**config.mk**
```make
export PLATFORM = ihp-sg13g2
export DESIGN_NAME = seg7_scan_driver_flat
export DESIGN_NICKNAME = d
export VERILOG_FILES = /design/src/rtl/seg7_scan_driver_if.sv /design/src/rtl/seg7_scan_driver.sv /design/src/flat_wrapper.sv
export SDC_FILE = /design/constraint.sdc
export NUM_CORES = 1
export LEC_CHECK = 0
export ABC_AREA = 1
export BUFFER_PORTS_ARGS = -buffer_cell sg13g2_buf_4
export CAP_MARGIN = 20
export CORE_MARGIN = 25
export CORE_UTILIZATION = 40
export DETAILED_ROUTE_END_ITERATION = 10
export GPL_TIMING_DRIVEN = 0
export PLACE_DENSITY_LB_ADDON = 0.05
export SLEW_MARGIN = 20
export SYNTH_ARGS = -nofsm -noshare
export SYNTH_HDL_FRONTEND = slang
export SYNTH_SLANG_ARGS = --single-unit
export TNS_END_PERCENT = 5
```
**constraint.sdc**
```tcl
create_clock -name clk -period 2.5 [get_ports clk]
set_input_delay 0 -clock clk [delete_from_list [all_inputs] [get_ports clk]]
set_output_delay 0 -clock clk [all_outputs]
set_load 0.005 [all_outputs]
```
**src/rtl/seg7_scan_driver_if.sv**
```systemverilog
// Bundle between datapath logic and the 7-segment scan driver: value/control
// inputs flow towards the driver, segment/digit pins and frame_tick flow back.
interface seg7_scan_driver_if #(
    parameter int NUM_DIGITS = 4
);
    logic [4*NUM_DIGITS-1:0] value;
    logic [NUM_DIGITS-1:0]   dp_in;
    logic [NUM_DIGITS-1:0]   digit_en;
    logic                    lz_suppress;
    logic                    load;
    logic [6:0]              seg;
    logic                    dp;
    logic [NUM_DIGITS-1:0]   dig_sel;
    logic                    frame_tick;

    modport master (
        output value, dp_in, digit_en, lz_suppress, load,
        input  seg, dp, dig_sel, frame_tick
    );

    modport slave (
        input  value, dp_in, digit_en, lz_suppress, load,
        output seg, dp, dig_sel, frame_tick
    );
endinterface

```
**src/rtl/seg7_scan_driver.sv**
```systemverilog
// Time-multiplexed N-digit hex 7-segment driver with a double-buffered value,
// leading-zero suppression, per-digit enables and a blanking dead time per slot.
module seg7_scan_driver #(
    parameter int NUM_DIGITS     = 4,
    parameter int REFRESH_DIV    = 50000,
    parameter int BLANK_CYCLES   = 2,
    parameter int SEG_ACTIVE_LOW = 1,
    parameter int DIG_ACTIVE_LOW = 1
) (
    input  logic               clk,
    input  logic               reset,
    seg7_scan_driver_if.slave  bus
);

    localparam int PW = (REFRESH_DIV > 1) ? $clog2(REFRESH_DIV) : 1;
    localparam int IW = (NUM_DIGITS > 1) ? $clog2(NUM_DIGITS) : 1;
    localparam int VW = 4 * NUM_DIGITS;

    localparam logic [6:0]            SEG_OFF = (SEG_ACTIVE_LOW != 0) ? 7'h7F : 7'h00;
    localparam logic                  DP_OFF  = (SEG_ACTIVE_LOW != 0);
    localparam logic [NUM_DIGITS-1:0] DIG_OFF = (DIG_ACTIVE_LOW != 0) ? {NUM_DIGITS{1'b1}}
                                                                      : {NUM_DIGITS{1'b0}};

    // Font table is stored low-true; polarity is applied at the output stage.
    function automatic logic [6:0] hex_to_seg(input logic [3:0] nib);
        case (nib)
            4'h0:    hex_to_seg = 7'b1000000;
            4'h1:    hex_to_seg = 7'b1111001;
            4'h2:    hex_to_seg = 7'b0100100;
            4'h3:    hex_to_seg = 7'b0110000;
            4'h4:    hex_to_seg = 7'b0011001;
            4'h5:    hex_to_seg = 7'b0010010;
            4'h6:    hex_to_seg = 7'b0000010;
            4'h7:    hex_to_seg = 7'b1111000;
            4'h8:    hex_to_seg = 7'b0000000;
            4'h9:    hex_to_seg = 7'b0010000;
            4'hA:    hex_to_seg = 7'b0001000;
            4'hB:    hex_to_seg = 7'b0000011;
            4'hC:    hex_to_seg = 7'b1000110;
            4'hD:    hex_to_seg = 7'b0100001;
            4'hE:    hex_to_seg = 7'b0000110;
            default: hex_to_seg = 7'b0001110;
        endcase
    endfunction

    logic [PW-1:0]         presc;
    logic [IW-1:0]         idx;
    logic [VW-1:0]         pend_val;
    logic [NUM_DIGITS-1:0] pend_dp;
    logic                  pend_valid;
    logic [VW-1:0]         disp_val;
    logic [NUM_DIGITS-1:0] disp_dp;

    logic [6:0]            seg_q;
    logic                  dp_q;
    logic [NUM_DIGITS-1:0] dig_q;
    logic                  tick_q;

    logic                  presc_wrap;
    logic                  last_digit;
    logic                  frame_end;
    logic                  in_blank;
    logic [3:0]            cur_nib;
    logic [6:0]            seg_pat;
    logic                  dp_lit;
    logic [NUM_DIGITS-1:0] onehot;
    logic [NUM_DIGITS-1:0] lead_zero;
    logic                  zero_run;
    logic                  digit_off;

    assign presc_wrap = (presc == PW'(REFRESH_DIV - 1));
    assign last_digit = (idx == IW'(NUM_DIGITS - 1));
    assign frame_end  = presc_wrap && last_digit;
    assign in_blank   = (presc < PW'(BLANK_CYCLES));
    assign cur_nib    = disp_val[4*idx +: 4];
    assign seg_pat    = (SEG_ACTIVE_LOW != 0) ? hex_to_seg(cur_nib) : ~hex_to_seg(cur_nib);
    assign dp_lit     = (SEG_ACTIVE_LOW != 0) ? ~disp_dp[idx] : disp_dp[idx];
    assign onehot     = NUM_DIGITS'(1) << idx;

    // lead_zero[i] is set when digit i and every more-significant digit are zero.
    always_comb begin
        zero_run  = 1'b1;
        lead_zero = '0;
        for (int i = NUM_DIGITS - 1; i >= 0; i--) begin
            zero_run     = zero_run & (disp_val[4*i +: 4] == 4'd0);
            lead_zero[i] = zero_run;
        end
    end

    assign digit_off = !bus.digit_en[idx]
                     || (bus.lz_suppress && (idx != '0) && lead_zero[idx]);

    // Scan timing, double buffering and the registered pin stage share one clocked block;
    // a load in the frame-boundary cycle overrides the pending_valid clear below it.
    always_ff @(posedge clk) begin
        if (reset) begin
            presc      <= '0;
            idx        <= '0;
            pend_val   <= '0;
            pend_dp    <= '0;
            pend_valid <= 1'b0;
            disp_val   <= '0;
            disp_dp    <= '0;
            seg_q      <= SEG_OFF;
            dp_q       <= DP_OFF;
            dig_q      <= DIG_OFF;
            tick_q     <= 1'b0;
        end else begin
            tick_q <= frame_end;

            if (presc_wrap) begin
                presc <= '0;
                idx   <= last_digit ? '0 : idx + 1'b1;
            end else begin
                presc <= presc + 1'b1;
            end

            if (frame_end && pend_valid) begin
                disp_val   <= pend_val;
                disp_dp    <= pend_dp;
                pend_valid <= 1'b0;
            end

            if (bus.load) begin
                pend_val   <= bus.value;
                pend_dp    <= bus.dp_in;
                pend_valid <= 1'b1;
            end

            if (in_blank) begin
                seg_q <= SEG_OFF;
                dp_q  <= DP_OFF;
                dig_q <= DIG_OFF;
            end else begin
                dig_q <= (DIG_ACTIVE_LOW != 0) ? ~onehot : onehot;
                seg_q <= digit_off ? SEG_OFF : seg_pat;
                dp_q  <= digit_off ? DP_OFF : dp_lit;
            end
        end
    end

    assign bus.seg        = seg_q;
    assign bus.dp         = dp_q;
    assign bus.dig_sel    = dig_q;
    assign bus.frame_tick = tick_q;

endmodule

```
**src/flat_wrapper.sv**
```systemverilog
// flat-port wrapper written by rule: the top's interface ports become plain ports
module seg7_scan_driver_flat 
#(
    parameter int NUM_DIGITS     = 4,
    parameter int REFRESH_DIV    = 50000,
    parameter int BLANK_CYCLES   = 2,
    parameter int SEG_ACTIVE_LOW = 1,
    parameter int DIG_ACTIVE_LOW = 1
)
  (clk, reset, bus_value, bus_dp_in, bus_digit_en, bus_lz_suppress, bus_load, bus_seg, bus_dp, bus_dig_sel, bus_frame_tick);
  seg7_scan_driver_if #(.NUM_DIGITS(NUM_DIGITS)) bus_i ();
  input  logic clk;
  input  logic reset;
  input wire logic [$bits(bus_i.value)-1:0] bus_value;
  input wire logic [$bits(bus_i.dp_in)-1:0] bus_dp_in;
  input wire logic [$bits(bus_i.digit_en)-1:0] bus_digit_en;
  input wire logic [$bits(bus_i.lz_suppress)-1:0] bus_lz_suppress;
  input wire logic [$bits(bus_i.load)-1:0] bus_load;
  output wire logic [$bits(bus_i.seg)-1:0] bus_seg;
  output wire logic [$bits(bus_i.dp)-1:0] bus_dp;
  output wire logic [$bits(bus_i.dig_sel)-1:0] bus_dig_sel;
  output wire logic [$bits(bus_i.frame_tick)-1:0] bus_frame_tick;
  assign bus_i.value = bus_value;
  assign bus_i.dp_in = bus_dp_in;
  assign bus_i.digit_en = bus_digit_en;
  assign bus_i.lz_suppress = bus_lz_suppress;
  assign bus_i.load = bus_load;
  assign bus_seg = bus_i.seg;
  assign bus_dp = bus_i.dp;
  assign bus_dig_sel = bus_i.dig_sel;
  assign bus_frame_tick = bus_i.frame_tick;
  seg7_scan_driver #(.NUM_DIGITS(NUM_DIGITS), .REFRESH_DIV(REFRESH_DIV), .BLANK_CYCLES(BLANK_CYCLES), .SEG_ACTIVE_LOW(SEG_ACTIVE_LOW), .DIG_ACTIVE_LOW(DIG_ACTIVE_LOW)) u_core (.clk(clk), .reset(reset), .bus(bus_i));
endmodule
```
==> run summary, run 1 <==
YOSYS
--------------------------------------------------------------------------------------------------
Fraction of synthesized area in multiplexers                                                    0%
Simple-Gate Fraction of Synth Area                                                           16.4%
Cells after Synth                                                                              350
Most numerous cell types in the synthesized netlist                                   sg13g2_dfrbpq_1 (72), sg13g2_o21ai_1 (48), sg13g2_a21oi_1 (46), sg13g2_inv_1 (45), sg13g2_nor2_1 (32)
Unique masters post-synth                                                                       28
Most instantiated flip-flop cell in the synthesis netlist                             sg13g2_dfrbpq_1
XOR/XNOR share of the synthesized area                                                      0.248%
Sequential-to-total area share from yosys stat                                               60.2%
Mean cell area of the mapped netlist                                                      16.7 um2
Fraction of the mapped netlist area in compound gates                                        16.6%
Register bit total from synthesis                                                               72
Largest cells by area after synthesis                                                 sg13g2_dfrbpq_1 (60%), sg13g2_o21ai_1 (7.4%), sg13g2_a21oi_1 (7.1%)
Number of warnings reported in the yosys synthesis log                                           1
Most repeated cell in the gate-level netlist after synthesis                          sg13g2_dfrbpq_1
Synthesized area                                                                       0.00586 mm2
Most area-hungry cell type in the Yosys netlist                                       sg13g2_dfrbpq_1
Dominant combinational cell family by area after synthesis                            compound AO/OA/AOI/OAI gates
Proportion of netlist area held by the largest area contributor                              60.2%

TIMING
--------------------------------------------------------------------------------------------------
Setup TNS                                                                                     0 ns
Worst Max-Slew Pin Slew                                                                   0.283 ns
Final hold slack                                                                         0.0215 ns
Slew Limit Headroom                                                                          88.7%
Crit path setup slack, layout                                                             0.871 ns
Top achievable clock speed                                                               0.614 GHz
Setup repair after global routing missed its margin                                          false
Largest clock skew in the final design                                                  0.00299 ns
Final hold viol count                                                                            0
Final number of setup-violating endpoints                                                        0
Pins over their fanout limit                                                                     1
Number of pins exceeding their max-slew limit in the final report                                0
Final worst-path cycle share                                                                 65.1%
Final min period                                                                           1.63 ns

POWER AND IR DROP
--------------------------------------------------------------------------------------------------
Maximum ir drop on the vdd rail                                                          0.00584 V
Static leakage                                                                              434 nW
Overall Power                                                                              2.49 mW
Power per cell area                                                                     316 mW/mm2

SETUP PATH
--------------------------------------------------------------------------------------------------
Stage delay of the slowest cell on the critical path                                       0.24 ns
Data arrival time of the critical path                                                     1.83 ns
Endpoint class of the critical path                                                      flip-flop
Crit path buffers/inverters                                                                      4
Critical R2R Launch                                                                   u_core.presc[1]$_SDFF_PP0_
Cell mode on critical path                                                            sg13g2_buf_1
Critical path fanouts, max                                                                       8
Cells along the critical path                                                         nand2_2, nor3_2, inv_1, nor4_2, nand2_1, nor2b_1, buf_1, buf_2, buf_1, o21ai_1, a21oi_1
Data required time of the worst path                                                       2.70 ns
Register-to-Register Setup Slack                                                           0.87 ns
Endpoint of the most critical register-to-register path                               u_core.disp_val[12]$_SDFFE_PP0P_
Slowest CP cell                                                                       sg13g2_nor4_2
Category of the worst setup path launch point                                            flip-flop
Cell family contributing the most delay on the critical path                          simple AND/OR/NAND/NOR gates
FF-to-FF path depth                                                                             11
Worst setup path class                                                                  reg -> reg

PLACE
--------------------------------------------------------------------------------------------------
Hpwl dp                                                                                    8020 um
Number of buffers inserted by port buffering                                                    39
Setup slack at placement                                                                  0.873 ns
Total placed instance area                                                             0.00705 mm2
Placed insts                                                                                   474
Weighted congestion at the end of routability-driven global placement                        0.489

FINISH
--------------------------------------------------------------------------------------------------
Final Instance Area                                                                    0.00787 mm2
Fraction of final layout cells sized beyond drive strength 1                                 13.2%
Layout overhead on the synthesized area                                                      34.3%
Layout Nets                                                                                    545
Final cell utilization of the core                                                           55.8%
Non-filler instance count after layout                                                         523
Count of inserted antenna diode cells                                                            0

ROUTE
--------------------------------------------------------------------------------------------------
DRC                                                                                              0
Initial drt markers                                                                            120
Routed wire length on Metal4                                                                252 um
Vias after detailed routing                                                                  2,667
Wire length on Metal2                                                                      5630 um
Wire length per cell after detailed routing                                                19.9 um
Total detailed-routing wirelength                                                        10,400 um
Wire length on Metal3                                                                      4510 um
Count of TritonRoute iterations in the first routing pass                                        4
Number of nets still failing antenna checks after routing                                        0
Via density                                                                                   5.10

FLOORPLAN
--------------------------------------------------------------------------------------------------
Standard-cell rows                                                                              31
Number of placed I/O pins                                                                       41
Well tap count                                                                                   0
Starting density of the core                                                                 41.5%
Die Height                                                                                  171 um
Die area                                                                                0.0293 mm2
Floorplan core area                                                                     0.0141 mm2
Horizontal extent of the die                                                                171 um

HOLD PATH
--------------------------------------------------------------------------------------------------
Worst hold path cell count                                                                       4
Hold Path Origin                                                                          bus_load
HP Class                                                                                 in -> reg
Hold Path Sink                                                                        u_core.pend_val[3]$_SDFFE_PP0P_

GLOBAL ROUTE
--------------------------------------------------------------------------------------------------
Remaining global-route overflow                                                                  0
Maximum number of pins on one net before global-route repair                                    17
Vias in the first global route                                                               2,710
GRT Util Overall                                                                             5.17%
First-pass GRT wire length                                                               16,800 um
Antenna violations before repair                                                                 0

CTS
--------------------------------------------------------------------------------------------------
Clock latency of the later-clocked register in the worst-skew pair                         0.33 ns
Clock Tree Root                                                                       sg13g2_buf_4
Count of clock tree sinks                                                                       72
Number of buffers between clock root and the deepest sink                                        2
Clock transition time at the flip-flop clock pins of the worst setup and hold paths        0.03 ns
CTS H-tree depth                                                                                 4
Clock tree from TritonCTS                                                                    built
Number of buffers added by the clock tree synthesis step                                        17

STATUS
--------------------------------------------------------------------------------------------------
Outcome                                                                               finished with violations
Failing checks                                                                        max-fanout violations

FLOW RUN
--------------------------------------------------------------------------------------------------
Number of maximum-capacitance violations                                                         0

-- kinds of logic after synthesis --
group	Yosys count
AOI/OAI and AO/OA	105
xor gates and xnor gates	1
and+or+nand+nor	109
buffers and inverters	62
DFF	72
other	1
-- worst min-delay path, delay by kind of cell --
family                 cells  cell delay [ns]
AOI/OAI and AO/OA          1             0.07
buffers and inverters      3             0.26
-- state kept, by name, indices dropped and copies added (netlist names) --
register               count
u_core.disp_val           16
u_core.pend_val           16
u_core.presc              16
u_core.bus.seg             7
u_core.bus.dig_sel         4
u_core.disp_dp             4
u_core.pend_dp             4
u_core.idx                 2
u_core.bus.dp              1
u_core.bus.frame_tick      1
u_core.pend_valid          1
-- worst max path at each step --
stage | from | endpoint | slack [ns] | depth (start not counted)
finish | u_core.presc[1]$_SDFF_PP0_ | u_core.disp_val[12]$_SDFFE_PP0P_ | 0.87 | 11
global route | u_core.presc[1]$_SDFF_PP0_ | u_core.disp_val[12]$_SDFFE_PP0P_ | 0.67 | 11
CTS | u_core.presc[1]$_SDFF_PP0_ | u_core.disp_val[12]$_SDFFE_PP0P_ | 0.85 | 11
detailed placement | u_core.presc[1]$_SDFF_PP0_ | u_core.disp_val[12]$_SDFFE_PP0P_ | 0.87 | 11
global placement | u_core.presc[1]$_SDFF_PP0_ | u_core.disp_val[4]$_SDFFE_PP0P_ | 1.00 | 10
floorplan | u_core.presc[1]$_SDFF_PP0_ | u_core.presc[15]$_SDFF_PP0_ | 1.21 | 9
-- report_power, final --
part | switching (mW) | internal [mW]
Sequential | 0.00578 | 1.57
Combinational | 0.0564 | 0.0605
Clock | 0.307 | 0.491
Total | 0.370 | 2.12
-- layer usage --
layer,global-route usage (%),up-vias,share of wire (%)
Metal1,-,1504,-
Metal5,0,-,0
Metal2,13.6,1116,54
Metal4,0,0,2.4
Metal3,7.78,47,43
-- final cells by class --
| type | count | area, um2 |
|---|---|---|
| clock inverter | 8 | 43.5 |
| fill | 780 | 6250 |
| multi-input combinational | 215 | 1950 |
| tie | 72 | 523 |
| sequential | 72 | 3530 |
| timing repair buffer | 77 | 1060 |
| clock buffer | 17 | 392 |
| inverter | 46 | 252 |
| buffer | 16 | 123 |
-- layout by cell type (no fill, tap or decap) --
| master | count |
|---|---|
| sg13g2_nand2b_1 | 5 |
| sg13g2_nand2b_2 | 1 |
| sg13g2_nand2_2 | 2 |
| sg13g2_a22oi_1 | 10 |
| sg13g2_nand2_1 | 23 |
| sg13g2_dlygate4sd3_1 | 24 |
| sg13g2_buf_1 | 26 |
| sg13g2_a221oi_1 | 1 |
| sg13g2_o21ai_1 | 48 |
| sg13g2_and2_1 | 1 |
| sg13g2_nor4_2 | 1 |
| sg13g2_dfrbpq_1 | 72 |
| sg13g2_inv_1 | 53 |
| sg13g2_xnor2_1 | 1 |
| sg13g2_and3_1 | 2 |
| sg13g2_nand3b_1 | 1 |
| sg13g2_buf_8 | 16 |
| sg13g2_or2_1 | 1 |
| sg13g2_inv_2 | 1 |
| sg13g2_tiehi | 72 |
| sg13g2_nor2_1 | 32 |
| sg13g2_a21oi_1 | 46 |
| sg13g2_nand3_1 | 8 |
| sg13g2_nor4_1 | 5 |
| sg13g2_buf_4 | 40 |
| sg13g2_nor3_1 | 17 |
| sg13g2_nor2b_2 | 1 |
| sg13g2_nand4_1 | 3 |
| sg13g2_buf_2 | 4 |
| sg13g2_nor3_2 | 3 |
| sg13g2_nor2b_1 | 3 |
-- repair_timing --
action / CTS / global route
hold buffers: 24 / 0
setup buffers: 0 / 0
resized for setup: 0 / 0
hold endpoints to repair: 25 / 0
Note: power is estimated with default switching activity, not from simulation.
==> run 2: changes to the inputs <==
==> constraint.sdc (replaced) <==
create_clock -name clk -period 1.6 [get_ports clk]
set_input_delay 0 -clock clk [delete_from_list [all_inputs] [get_ports clk]]
set_output_delay 0 -clock clk [all_outputs]
set_load 0.005 [all_outputs]
==> run summary, run 2 (same netlist as run 1, synthesis figures left out) <==
TIMING
--------------------------------------------------------------------------------------------------
Final hold slack                                                                         0.0120 ns
Final worst-path cycle share                                                                 98.3%
Pins over their fanout limit                                                                     1
Final number of setup-violating endpoints                                                        0
Worst Max-Slew Pin Slew                                                                   0.273 ns
Setup repair after global routing missed its margin                                           true
Final hold viol count                                                                            0
Final min period                                                                           1.57 ns
Top achievable clock speed                                                               0.636 GHz
Setup TNS                                                                                     0 ns
Crit path setup slack, layout                                                            0.0269 ns
Number of pins exceeding their max-slew limit in the final report                                0
Largest clock skew in the final design                                                  0.00539 ns
Slew Limit Headroom                                                                          89.1%

STATUS
--------------------------------------------------------------------------------------------------
Failing checks                                                                        max-fanout violations
Outcome                                                                               finished with violations

CTS
--------------------------------------------------------------------------------------------------
Clock tree from TritonCTS                                                                    built
Clock transition time at the flip-flop clock pins of the worst setup and hold paths        0.03 ns
Number of buffers between clock root and the deepest sink                                        2
Number of buffers added by the clock tree synthesis step                                        17
CTS H-tree depth                                                                                 4
Clock latency of the later-clocked register in the worst-skew pair                         0.33 ns
Clock Tree Root                                                                       sg13g2_buf_4
Count of clock tree sinks                                                                       72

FLOORPLAN
--------------------------------------------------------------------------------------------------
Number of placed I/O pins                                                                       41
Standard-cell rows                                                                              31
Die area                                                                                0.0293 mm2
Die Height                                                                                  171 um
Floorplan core area                                                                     0.0141 mm2
Well tap count                                                                                   0
Starting density of the core                                                                 41.5%
Horizontal extent of the die                                                                171 um

GLOBAL ROUTE
--------------------------------------------------------------------------------------------------
GRT Util Overall                                                                             5.17%
Antenna violations before repair                                                                 0
Maximum number of pins on one net before global-route repair                                    17
Vias in the first global route                                                               2,714
Remaining global-route overflow                                                                  0
First-pass GRT wire length                                                               16,800 um

SETUP PATH
--------------------------------------------------------------------------------------------------
Endpoint class of the critical path                                                      flip-flop
Cell mode on critical path                                                            sg13g2_nor3_2
Cell family contributing the most delay on the critical path                          simple AND/OR/NAND/NOR gates
Data required time of the worst path                                                       1.81 ns
Critical Path Start                                                                   u_core.presc[0]$_SDFF_PP0_
Category of the worst setup path launch point                                            flip-flop
Crit path buffers/inverters                                                                      2
Cells along the critical path                                                         nand2_2, nor3_2, buf_1, nand4_1, buf_2, nor3_2, nand3_1, nor3_2, nand2_2, nand2b_2, nor2b_2
Stage delay of the slowest cell on the critical path                                       0.20 ns
Slowest CP cell                                                                       sg13g2_dfrbpq_2
Critical path fanouts, max                                                                       4
Worst setup path class                                                                  reg -> reg
Critical R2R Launch                                                                   u_core.presc[0]$_SDFF_PP0_
Data arrival time of the critical path                                                     1.78 ns

FINISH
--------------------------------------------------------------------------------------------------
Layout overhead on the synthesized area                                                      36.5%
Largest registers in the final layout                                                 u_core.disp_val: 16 flops, u_core.pend_val: 16 flops, u_core.presc: 16 flops
Final cell utilization of the core                                                           56.7%
Layout Nets                                                                                    558
Fraction of final layout cells sized beyond drive strength 1                                 14.9%
Most common cell after layout, fill and taps aside                                    sg13g2_tiehi
Commonest cells after routing, fill and taps aside                                    sg13g2_tiehi (72), sg13g2_dfrbpq_1 (70), sg13g2_inv_1 (53)
Count of inserted antenna diode cells                                                            0

ROUTE
--------------------------------------------------------------------------------------------------
Via density                                                                                   5.01
Vias after detailed routing                                                                  2,685
DRC                                                                                              0
Count of TritonRoute iterations in the first routing pass                                        4
Wire length per cell after detailed routing                                                19.8 um
Total detailed-routing wirelength                                                        10,600 um
Initial drt markers                                                                            145
Number of nets still failing antenna checks after routing                                        0

PLACE
--------------------------------------------------------------------------------------------------
Weighted congestion at the end of routability-driven global placement                        0.489
Hpwl dp                                                                                    8020 um
Number of buffers inserted by port buffering                                                    39
Setup slack at placement                                                                -0.0272 ns

POWER AND IR DROP
--------------------------------------------------------------------------------------------------
Power per cell area                                                                     486 mW/mm2
Maximum ir drop on the vdd rail                                                          0.00925 V
Static leakage                                                                              426 nW

HOLD PATH
--------------------------------------------------------------------------------------------------
HP Class                                                                                 in -> reg
Hold Path Origin                                                                          bus_load

FLOW RUN
--------------------------------------------------------------------------------------------------
Number of maximum-capacitance violations                                                         0

==> run 2: repair_timing <==
action / in CTS / in global routing
hold endpoints to repair: 25 / 0
resized for setup: 0 / 11
cloned: 0 / 0
endpoints found under the setup margin: 16 / 20
pin swaps: 1 / 7
hold buffers: 24 / 0
setup buffers: 1 / 12
==> run 2: final timing paths <==
kind	depth (start not counted)	slack [ns]	endpoint
worst min register to register	1	0.27	u_core.presc[0]$_SDFF_PP0_
worst max register to register	11	0.03	u_core.presc[15]$_SDFF_PP0_
worst min-delay path	4	0.01	u_core.pend_val[3]$_SDFFE_PP0P_
worst max-delay path	11	0.03	u_core.presc[15]$_SDFF_PP0_
==> run 2: metrics by stage <==
step	power, mW	std cells	area [um2]
after CTS	3.93	524	7880
final	3.89	536	8000
after global placement	2.62	460	6940
after floorplan	2.55	421	6380
after detailed placement	2.63	474	7050
after global routing	4.03	536	8000
==> run 2: tightest hold or removal path: cells and delay by family <==
kind            cells  cell delay [ns]
compound gates      1             0.07
buf+inv             3             0.25
==> run 2: final cells by class <==
cell class,count,area (um2)
fillers,778,6110
flip-flops and latches,72,3530
multi-input cells,215,1960
repair buffers,90,1170
tie cells,72,523
clock buffers,17,392
inverters,46,252
plain buffers,16,125
clock inverters,8,43.5
==> run 2: power by group <==
group | total, mW | internal, mW | switching (mW)
clock | 1.25 | 0.767 | 0.481
combinational | 0.184 | 0.0948 | 0.0889
sequential | 2.46 | 2.45 | 0.00920
total | 3.89 | 3.31 | 0.579
==> run 2: routing by layer <==
metal	GRT usage (%)	wire, um	vias to the layer above	part of all wire (%)
Metal5	0	0	-	0
Metal4	0	314	0	3.0
Metal3	7.78	4580	36	43
Metal2	13.6	5750	1119	54
Metal1	-	-	1530	-
==> run 3: changes to the inputs <==
--- a/config.mk
+++ b/config.mk
@@ -6,7 +6,7 @@
 export NUM_CORES = 1
 export LEC_CHECK = 0
 export ABC_AREA = 1
-export BUFFER_PORTS_ARGS = -buffer_cell sg13g2_buf_4
+export BUFFER_PORTS_ARGS = -buffer_cell sg13g2_buf_2
 export CAP_MARGIN = 20
 export CORE_MARGIN = 25
 export CORE_UTILIZATION = 40
==> run summary, run 3 (same netlist as run 1, synthesis figures left out) <==
ROUTE
--------------------------------------------------------------------------------------------------
Wire length on Metal3                                                                      4580 um
Wire length per cell after detailed routing                                                20.3 um
Count of TritonRoute iterations in the first routing pass                                        4
Total detailed-routing wirelength                                                        10,700 um
Number of nets still failing antenna checks after routing                                        0
Highest routed layer                                                                        Metal4
Routed wire length on Metal4                                                                302 um
DRC                                                                                              0
Wire length on Metal2                                                                      5780 um
Via density                                                                                   5.19
Vias after detailed routing                                                                  2,728
Initial drt markers                                                                            150

CTS
--------------------------------------------------------------------------------------------------
Number of buffers added by the clock tree synthesis step                                        17
Clock transition time at the flip-flop clock pins of the worst setup and hold paths        0.03 ns
CTS H-tree depth                                                                                 4
Number of buffers between clock root and the deepest sink                                        2
Clock latency of the later-clocked register in the worst-skew pair                         0.33 ns
Clock tree from TritonCTS                                                                    built
Clock Tree Root                                                                       sg13g2_buf_4
Count of clock tree sinks                                                                       72

SETUP PATH
--------------------------------------------------------------------------------------------------
Cell family contributing the most delay on the critical path                          simple AND/OR/NAND/NOR gates
Slowest CP cell                                                                       sg13g2_dfrbpq_1
Endpoint class of the critical path                                                      flip-flop
Crit path buffers/inverters                                                                      1
Stage delay of the slowest cell on the critical path                                       0.21 ns
Category of the worst setup path launch point                                            flip-flop
Data arrival time of the critical path                                                     1.66 ns
Critical path fanouts, max                                                                       4
Data required time of the worst path                                                       1.81 ns
Cell mode on critical path                                                            sg13g2_nor3_2
Worst setup path class                                                                  reg -> reg
Cells along the critical path                                                         nand2_2, nor3_2, nand4_1, buf_2, nor3_2, nand3_1, nor3_2, nand2_2, nand2b_2, nor2b_2

PLACE
--------------------------------------------------------------------------------------------------
Total placed instance area                                                             0.00683 mm2
Weighted congestion at the end of routability-driven global placement                        0.487
Setup slack at placement                                                                -0.0447 ns
Number of buffers inserted by port buffering                                                    39
Hpwl dp                                                                                    8250 um

FLOORPLAN
--------------------------------------------------------------------------------------------------
Standard-cell rows                                                                              31
Floorplan core area                                                                     0.0141 mm2
Horizontal extent of the die                                                                171 um
Starting density of the core                                                                 41.5%
Number of placed I/O pins                                                                       41
Die area                                                                                0.0293 mm2
Well tap count                                                                                   0
Die Height                                                                                  171 um

GLOBAL ROUTE
--------------------------------------------------------------------------------------------------
Maximum number of pins on one net before global-route repair                                    17
Vias in the first global route                                                               2,834
Antenna violations before repair                                                                 0
GRT Util Overall                                                                             5.29%
First-pass GRT wire length                                                               17,400 um
Remaining global-route overflow                                                                  0

TIMING
--------------------------------------------------------------------------------------------------
Final worst-path cycle share                                                                 90.6%
Pins over their fanout limit                                                                     1
Crit path setup slack, layout                                                             0.151 ns
Final number of setup-violating endpoints                                                        0
Final hold viol count                                                                            0
Worst Max-Slew Pin Slew                                                                   0.292 ns
Slew Limit Headroom                                                                          88.4%
Largest clock skew in the final design                                                  0.00387 ns
Top achievable clock speed                                                               0.690 GHz
Setup repair after global routing missed its margin                                           true
Final min period                                                                           1.45 ns
Number of pins exceeding their max-slew limit in the final report                                0

FLOW RUN
--------------------------------------------------------------------------------------------------
Number of maximum-capacitance violations                                                         0

POWER AND IR DROP
--------------------------------------------------------------------------------------------------
Overall Power                                                                              3.87 mW
Static leakage                                                                              435 nW
Maximum ir drop on the vdd rail                                                          0.00691 V
Power per cell area                                                                     502 mW/mm2

FINISH
--------------------------------------------------------------------------------------------------
Largest registers in the final layout                                                 u_core.disp_val: 16 flops, u_core.pend_val: 16 flops, u_core.presc: 16 flops
Count of inserted antenna diode cells                                                            0
Layout Nets                                                                                    548
Fraction of final layout cells sized beyond drive strength 1                                 15.0%
Layout overhead on the synthesized area                                                      31.6%
Area taken by flip-flops and latches                                                   0.00353 mm2
Commonest cells after routing, fill and taps aside                                    sg13g2_dfrbpq_1 (72), sg13g2_tiehi (72), sg13g2_inv_1 (53)
Area used by multi-input combinational logic                                           0.00197 mm2
Final Instance Area                                                                    0.00771 mm2
Layout filler cell count                                                                       809

STATUS
--------------------------------------------------------------------------------------------------
Outcome                                                                               finished with violations
Failing checks                                                                        max-fanout violations

HOLD PATH
--------------------------------------------------------------------------------------------------
HP Class                                                                                 in -> reg

## run 3: area by class of cell
class                      count  area share (%)
sequential                    72            45.7
clock inverter                 8           0.565
clock buffer                  17            5.08
inverter                      46            3.27
tie                           72            6.77
buffer                        16            1.62
timing repair buffer          80            11.5
multi-input combinational    215            25.5
## run 3: final timing paths
path,from,endpoint,slack [ns],depth (start not counted)
worst min-delay path,bus_load,u_core.pend_val[2]$_SDFFE_PP0P_,0.03,4
worst max-delay path,u_core.presc[1]$_SDFF_PP0_,u_core.presc[15]$_SDFF_PP0_,0.15,10
worst max register to register,u_core.presc[1]$_SDFF_PP0_,u_core.presc[15]$_SDFF_PP0_,0.15,10
worst min register to register,u_core.presc[0]$_SDFF_PP0_,u_core.presc[0]$_SDFF_PP0_,0.28,1
## run 3: worst register-to-register path, stage delays in order, from the launching register on
cell and delay, ns:
sg13g2_dfrbpq_1 0.21, sg13g2_nand2_2 0.08, sg13g2_nor3_2 0.13, sg13g2_nand4_1 0.13, sg13g2_buf_2 0.11, sg13g2_nor3_2 0.12, sg13g2_nand3_1 0.17, sg13g2_nor3_2 0.18
sg13g2_nand2_2 0.09, sg13g2_nand2b_2 0.04, sg13g2_nor2b_2 0.09
## run 3: metrics by stage
stage	setup TNS, ns	hold WS, ns	std cells	util [%]
CTS	0	0.0180	524	54.3
global route	-0.0511	0.0412	526	54.6
finish	0	0.0349	526	54.6
global placement	0	0.208	460	47.7
floorplan	0	0.138	421	-
detailed placement	-0.587	0.207	474	48.4
## run 3: power by group
part	internal (mW)	switching [mW]
clock	0.767	0.482
combinational	0.0776	0.0883
sequential	2.45	0.00906
total	3.29	0.580
## run 3: metal layers
metal,track usage [%],up-vias
Metal1,-,1513
Metal2,13.5,1158
Metal3,8.22,57
Metal4,0.0466,0
Metal5,0,-
## run 3: timing repair
| action | in CTS | in global routing |
|---|---|---|
| endpoints found under the setup margin | 16 | 30 |
| gates resized for setup | 0 | 10 |
| hold buffers | 24 | 0 |
| pin swaps | 1 | 1 |
| endpoints found under the hold margin | 25 | 0 |
| setup buffers | 1 | 2 |
